$ cat src/rtl/image_frame_loader_if.sv
// Pixel stream handshake between the upstream source and the frame loader.
// Source drives pixel/valid/last, loader returns ready.
interface image_frame_loader_if #(
    parameter int pixel_size = 8
);
    logic [pixel_size-1:0] s_pixel;
    logic                  s_valid;
    logic                  s_last;
    logic                  s_ready;

    modport master (
        output s_pixel,
        output s_valid,
        output s_last,
        input  s_ready
    );

    modport slave (
        input  s_pixel,
        input  s_valid,
        input  s_last,
        output s_ready
    );
endinterface

$ cat src/rtl/image_frame_loader.sv
// Frame loader: assembles a raster pixel stream into one flat frame,
// launches the halftone converter and tracks its busy/done cycle.
module image_frame_loader #(
    parameter int pixel_size   = 8,
    parameter int N_col        = 8,
    parameter int M_row        = 6,
    parameter int BUSY_TIMEOUT = 4
) (
    input  logic                            clk_i,
    input  logic                            rst_i,
    image_frame_loader_if.slave             s,
    output logic [1:N_col*M_row*pixel_size] pixel_bits,
    output logic                            Go,
    input  logic                            Done_i,
    output logic                            busy,
    output logic                            frame_err,
    output logic [15:0]                     frame_cnt
);

    localparam int NPIX = N_col * M_row;
    localparam int CW   = $clog2(NPIX);
    localparam int TW   = $clog2(BUSY_TIMEOUT + 1);

    typedef enum logic [1:0] {
        FILL,
        LAUNCH,
        WAIT_BUSY,
        WAIT_DONE
    } state_t;

    state_t         state;
    logic [CW-1:0]  cnt;
    logic [TW-1:0]  tmo;
    logic           xfer;

    assign s.s_ready = (state == FILL) && !rst_i;
    assign xfer      = s.s_valid && s.s_ready;
    assign Go        = (state == LAUNCH) && Done_i;
    assign busy      = (state == WAIT_BUSY) || (state == WAIT_DONE);

    // Frame fill, launch and converter-handshake sequencing.
    always_ff @(posedge clk_i or posedge rst_i) begin
        if (rst_i) begin
            state      <= FILL;
            cnt        <= '0;
            tmo        <= '0;
            pixel_bits <= '0;
            frame_err  <= 1'b0;
            frame_cnt  <= 16'd0;
        end else begin
            frame_err <= 1'b0;
            unique case (state)
                FILL: begin
                    if (xfer) begin
                        for (int k = 0; k < NPIX; k++) begin
                            if (cnt == CW'(k))
                                pixel_bits[k*pixel_size+1 +: pixel_size]
                                    <= s.s_pixel;
                        end
                        if (cnt == CW'(NPIX - 1)) begin
                            cnt       <= '0;
                            state     <= LAUNCH;
                            frame_err <= !s.s_last;
                        end else if (s.s_last) begin
                            cnt       <= '0;
                            frame_err <= 1'b1;
                        end else begin
                            cnt <= cnt + 1'b1;
                        end
                    end
                end
                LAUNCH: begin
                    if (Done_i) begin
                        state     <= WAIT_BUSY;
                        tmo       <= '0;
                        frame_cnt <= frame_cnt + 16'd1;
                    end
                end
                WAIT_BUSY: begin
                    if (!Done_i) begin
                        state <= WAIT_DONE;
                    end else if (tmo == TW'(BUSY_TIMEOUT - 1)) begin
                        state     <= FILL;
                        frame_err <= 1'b1;
                    end else begin
                        tmo <= tmo + 1'b1;
                    end
                end
                WAIT_DONE: begin
                    if (Done_i)
                        state <= FILL;
                end
                default: state <= FILL;
            endcase
        end
    end

endmodule

$ cat src/flat_wrapper.sv
// flat-port wrapper written by rule: the top's interface ports become plain ports
module image_frame_loader_flat 
#(
    parameter int pixel_size   = 8,
    parameter int N_col        = 8,
    parameter int M_row        = 6,
    parameter int BUSY_TIMEOUT = 4
)
  (clk_i, rst_i, pixel_bits, Go, Done_i, busy, frame_err, frame_cnt, s_s_pixel, s_s_valid, s_s_last, s_s_ready);
  image_frame_loader_if #(.pixel_size(pixel_size)) s_i ();
  input  logic clk_i;
  input  logic rst_i;
  output logic [1:N_col*M_row*pixel_size] pixel_bits;
  output logic Go;
  input  logic Done_i;
  output logic busy;
  output logic frame_err;
  output logic [15:0] frame_cnt;
  input wire logic [$bits(s_i.s_pixel)-1:0] s_s_pixel;
  input wire logic [$bits(s_i.s_valid)-1:0] s_s_valid;
  input wire logic [$bits(s_i.s_last)-1:0] s_s_last;
  output wire logic [$bits(s_i.s_ready)-1:0] s_s_ready;
  assign s_i.s_pixel = s_s_pixel;
  assign s_i.s_valid = s_s_valid;
  assign s_i.s_last = s_s_last;
  assign s_s_ready = s_i.s_ready;
  image_frame_loader #(.pixel_size(pixel_size), .N_col(N_col), .M_row(M_row), .BUSY_TIMEOUT(BUSY_TIMEOUT)) u_core (.clk_i(clk_i), .rst_i(rst_i), .s(s_i), .pixel_bits(pixel_bits), .Go(Go), .Done_i(Done_i), .busy(busy), .frame_err(frame_err), .frame_cnt(frame_cnt));
endmodule
$ cat config.mk
export PLATFORM = ihp-sg13g2
export DESIGN_NAME = image_frame_loader_flat
export DESIGN_NICKNAME = d
export VERILOG_FILES = /design/src/rtl/image_frame_loader_if.sv /design/src/rtl/image_frame_loader.sv /design/src/flat_wrapper.sv
export SDC_FILE = /design/constraint.sdc
export NUM_CORES = 1
export LEC_CHECK = 0
export BUFFER_PORTS_ARGS = -buffer_cell sg13g2_buf_2
export CAP_MARGIN = 5
export CELL_PAD_IN_SITES_DETAIL_PLACEMENT = 1
export CELL_PAD_IN_SITES_GLOBAL_PLACEMENT = 2
export CORE_ASPECT_RATIO = 0.7
export CORE_MARGIN = 17
export CORE_UTILIZATION = 42
export CTS_CLUSTER_DIAMETER = 100
export CTS_CLUSTER_SIZE = 4
export DETAILED_ROUTE_END_ITERATION = 12
export PLACE_DENSITY_LB_ADDON = 0.1
export SLEW_MARGIN = 0
export SYNTH_ARGS = -nofsm -noshare
export SYNTH_HDL_FRONTEND = slang
export SYNTH_SLANG_ARGS = --single-unit
$ cat constraint.sdc
create_clock -name clk_i -period 19.18 [get_ports clk_i]
set_input_delay 3.836 -clock clk_i [delete_from_list [all_inputs] [get_ports clk_i]]
set_output_delay 3.836 -clock clk_i [all_outputs]
set_load 0.1 [all_outputs]
=== After elaboration in Yosys (flattened, before gate mapping) ===
Cells that the tools add are included.
Widths: inputs -> output; s select.

* Register bits: 412
* Latch bits: 0
* Memory bits (writable): 0
* Memory bits (read-only): 0
* Input port bits: 13
* Output and inout bits: 404
* Logic and storage cells: 194
* Memories kept: 0

* Add/sub/neg operators: 3
* Multipliers: 0
* Div/mod/pow operators: 0
* Order comparisons: 0
* Equality and inequality tests: 58
* Shifts and indexed selects: 0
* Muxes and demuxes: 19
* Bitwise gates (word level): 0
* Reductions and logical operators: 61

{| class="wikitable"
|+ Operators with widths
! operator !! count
|-
| $reduce_and 3->1 || 48
|-
| $eq 6x5->1 const B || 16
|-
| $eq 6x6->1 const B || 16
|-
| $eq 6x4->1 const B || 8
|-
| $eq 6x3->1 const B || 4
|-
| $add 16x1->16 const B || 1
|-
| $eq 6x2->1 const B || 2
|-
| $mux 2 || 6
|-
| $mux 6 || 2
|-
| $ne 2x2->1 const B || 5
|-
| $mux 3 || 3
|-
| $pmux 2 s4 || 1
|-
| $add 6x1->6 const B || 1
|-
| $eq 6x1->1 const B || 1
|-
| $logic_not 6->1 || 1
|-
| $pmux 3 s2 || 1
|-
| $mux 1 || 5
|-
| $reduce_and 5->1 || 1
|-
| $eq 2x2->1 const B || 2
|-
| $reduce_and 2->1 || 2
|-
| $reduce_and 4->1 || 1
|-
| $add 3x1->3 const B || 1
|-
| $eq 3x2->1 const B || 1
|-
| $logic_and 1x1->1 || 3
|-
| 8 further kinds || 9
|}

=== Longest topological paths before layout ===
* Word-level depth: 5
* Gate-level depth with buffers: 8
* Mapped depth without buffers: 4

=== Worst setup path before layout ===
OpenSTA, ideal clock, no wires.

* Kind: input port to output port
* Start: in rst_i
* End: out s_s_ready
* Arrival time: 4.441 ns
* Required time: 15.344 ns
* Slack: 10.903 ns
* Cell stages on the path: 1
* Path buffers: 0
* Path through: nor2_1

* Word-level cells in the longest chain between the ends: 2

{| class="wikitable"
|+ Ends and longest elaborated chain
! what !! line !! text
|-
| start, declared || flat_wrapper.sv:12 || <nowiki>input logic rst_i;</nowiki>
|-
| $logic_not 1->1 || image_frame_loader.sv:36 || <nowiki>assign s.s_ready = (state == FILL) && !rst_i;</nowiki>
|-
| $logic_and 1x1->1 || image_frame_loader.sv:36 ||
|-
| end, declared || flat_wrapper.sv:22 || <nowiki>output wire logic [$bits(s_i.s_ready)-1:0] s_s_ready;</nowiki>
|}

Every way passes these cells.

=== Worst setup path in the final report ===
* Start: in Done_i
* End: out Go

* Word-level cells in the longest chain between the ends: 1

{| class="wikitable"
|+ Ends and longest elaborated chain
! what !! line !! text
|-
| start, declared || flat_wrapper.sv:15 || <nowiki>input logic Done_i;</nowiki>
|-
| $logic_and 1x1->1 || image_frame_loader.sv:38 || <nowiki>assign Go = (state == LAUNCH) && Done_i;</nowiki>
|-
| end, declared || flat_wrapper.sv:14 || <nowiki>output logic Go;</nowiki>
|}

Every way passes these cells.

==> metrics <==
Yosys Warn Count 1; Mapped Cells about 1,100; total of max-cap violations 0; Final ANT Viol Nets 0; initial antenna violation count 0; DRC Markers 0; core box area roughly 70,000 µm²; sw power 0.720 mW; Max IR drop VDD 1.37 mV; Layout Cells excl Fill 1,648; top_reg_cell synth dfrbpq_1; Boundary Pins 417; Slew @ Worst Pin 1.08 ns; DPL Wire Length between 50,000 and 60,000 µm; syn avg cell area 27.5 µm²; crit path setup slack, layout 10.84 ns; Sum Neg Setup Slack 0 ns; min-delay worst type reg -> reg; Critical Path Fanout Max 7; first drt pass iteration count 6; wire length per cell ~44 µm; Synth Net Count 1,100; clock power share between 40% and 50%; Core Util, Final 56.4%; CTS Buf Count 120; # rows 58; P_int between 2 and 2.5 mW; arrival time of the worst setup path 4.51 ns; gr usage total about a tenth; final-report setup violation count 0; aggregate routed wire length roughly 72,000 µm; failing checks fanout limit; Placed Instance Area 33,500 µm²; top post-synthesis cells by area dfrbpq_1 (68%), mux2_1 (23%), buf_4 (1.5%), buf_1 (1.2%), nor2_1 (1.0%); fin area 39,300 µm²; die footprint between 90,000 and 100,000 µm²; CTS Buffer Depth 3; crit start category input port; Synth top cells by count dfrbpq_1 (412), mux2_1 (384), buf_1 (51); sequential cell fraction of total power approximately 43%; root buffer selected by CTS buf_16; CTS tree built; Sink Count between 400 and 500; Critical Path RT 15.34 ns; Max-slew headroom roughly 57%; vias per inst between 6 and 7; # nets final 1,654; FILL cells between 3,000 and 4,000; Final Hold Vio Count 0; Mapped Area between 20,000 and 30,000 µm²; Die Ht approximately 260 µm; status finished, violations left; Total Power between 3 and 4 mW; Worst-path clk slew ~0.020 ns; Final Skew approximately 0.0088 ns; total grt overflow 0; fraction of layout cells with a size suffix above 1 about 33%; # port buffers ~420; WHS roughly 0.28 ns; vias in the first global route ~12,000; unrepaired setup endpoints after global routing no; Min Clock Period, post-route 8.34 ns; H-tree levels 4; # hold bufs at CTS 0; P&R area growth vs syn 31.7%; area share of the leading cell type in the synthesized netlist between 60% and 70%; Tapcells 0; placed cell count around 1,500; routability cong. 0.528; Die Width about 350 µm; via count between 10,000 and 15,000; sw frac approximately a quarter; Worst Setup End Kind output port; first-pass GRT wire length between 100,000 and 150,000 µm; Antenna Cells 0; part of the cycle the worst path needs between 40% and 50%; Iter 0 DRT Violations ~320; synth unique cells 29; P_leak between 2000 and 2500 nW; #FFs+latches synth around 410; max-fanout violation count 1; FMAX 120 MHz; post-CTS sizing 0; most numerous cell in the Yosys netlist dfrbpq_1; Clk Latency, worst-skew pair about 0.33 ns; Setup CP Type in -> out; leading area contributor after synthesis dfrbpq_1; Place WS 10.83 ns; postcts setup bufs 0; largest net degree at the start of global routing 17; sequential share of the synthesized area about two thirds; power per cell area between 70 and 80 nW/µm²; combinational fraction of design power between 10% and 20%; pins over their slew limit 0; Starting Density between 40 and 50%
==> final cells by class <==
| type | count | area (µm²) | area share, % |
|---|---|---|---|
| Inverter | 7 | 38.1 | 0.0969 |
| Timing Repair Buffer | 546 | 4720 | 12.0 |
| Sequential cell | 412 | 20200 | 51.3 |
| Multi-Input combinational cell | 554 | 8550 | 21.7 |
| Clock buffer | 129 | 5850 | 14.9 |
==> cell families (layout without fill, tap and decap cells) <==
group	after synthesis	in the layout	synth area share, %
AOI/OAI and AO/OA	20	20	0.674
xor gates and xnor gates	17	17	0.826
buffers and inverters	121	682	3.84
DFF	412	412	67.5
muxes	384	384	23.3
and+or+nand+nor	133	133	3.79
==> state kept, by name (all words and copies together) (netlist names) <==
signal and cells:
u_core.frame_err 1, u_core.pixel_bits 384, u_core.frame_cnt 16, u_core.cnt 6, u_core.tmo 3, u_core.state 2
==> cell usage in the layout (no fill, tap or decap), drive strengths merged, types with 2 or more instances in the layout <==
cell type  Yosys  routed
inv            7       7
a21o           4       4
xnor2         14      14
a21oi          6       6
mux2         384     384
nand3          9       9
xor2           3       3
nor2b          9       9
nand2         40      40
o21ai          9       9
nor3           7       7
buf          114     675
or4            2       2
nor4           5       5
or3            2       2
nand4          6       6
or2            3       3
nand2b         5       5
dfrbpq       412     412
nor2          42      42
==> path summary, 6_finish.rpt <==
kind	startpoint	endpoint	slack, ns	depth (start not counted)
hold reg to reg	u_core.frame_cnt[15]$_DFFE_PP0P_	u_core.frame_cnt[15]$_DFFE_PP0P_	0.28	1
min in group asynchronous	rst_i	u_core.pixel_bits[346]$_DFFE_PP0P_	3.89	2
setup / recovery	Done_i	Go	10.84	4
max in group asynchronous	rst_i	u_core.pixel_bits[298]$_DFFE_PP0P_	13.65	9
hold / removal	u_core.frame_cnt[15]$_DFFE_PP0P_	u_core.frame_cnt[15]$_DFFE_PP0P_	0.28	1
setup reg to reg	u_core.cnt[1]$_DFFE_PP0P_	u_core.pixel_bits[251]$_DFFE_PP0P_	17.14	3
==> per-layer routing <==
layer	track usage [%]	up-vias	part of all wire [%]	wire length, µm
Metal4	0	0	0.45	327
Metal5	0	-	0	0
Metal3	17.2	49	46	33400
Metal1	-	5194	-	-
Metal2	24.3	5135	53	38700
==> critical path: stages <==
cell and delay (ns):
buf_2 0.10, nand3b_1 0.22, inv_1 0.11, buf_2 0.24
==> power by group through the flow <==
| stage | clock [mW] | sequential, mW | combinational (mW) |
|---|---|---|---|
| 2_1_floorplan | 0 | 1.58 | 0.0868 |
| 3_3_place_gp | 0 | 1.32 | 0.424 |
| 3_5_place_dp | 0 | 1.32 | 0.428 |
| 4_1_cts | 1.32 | 1.31 | 0.428 |
| 5_1_grt | 1.36 | 1.32 | 0.441 |
| 6_report | 1.32 | 1.31 | 0.425 |
Note: power is estimated with default switching activity, not from simulation.
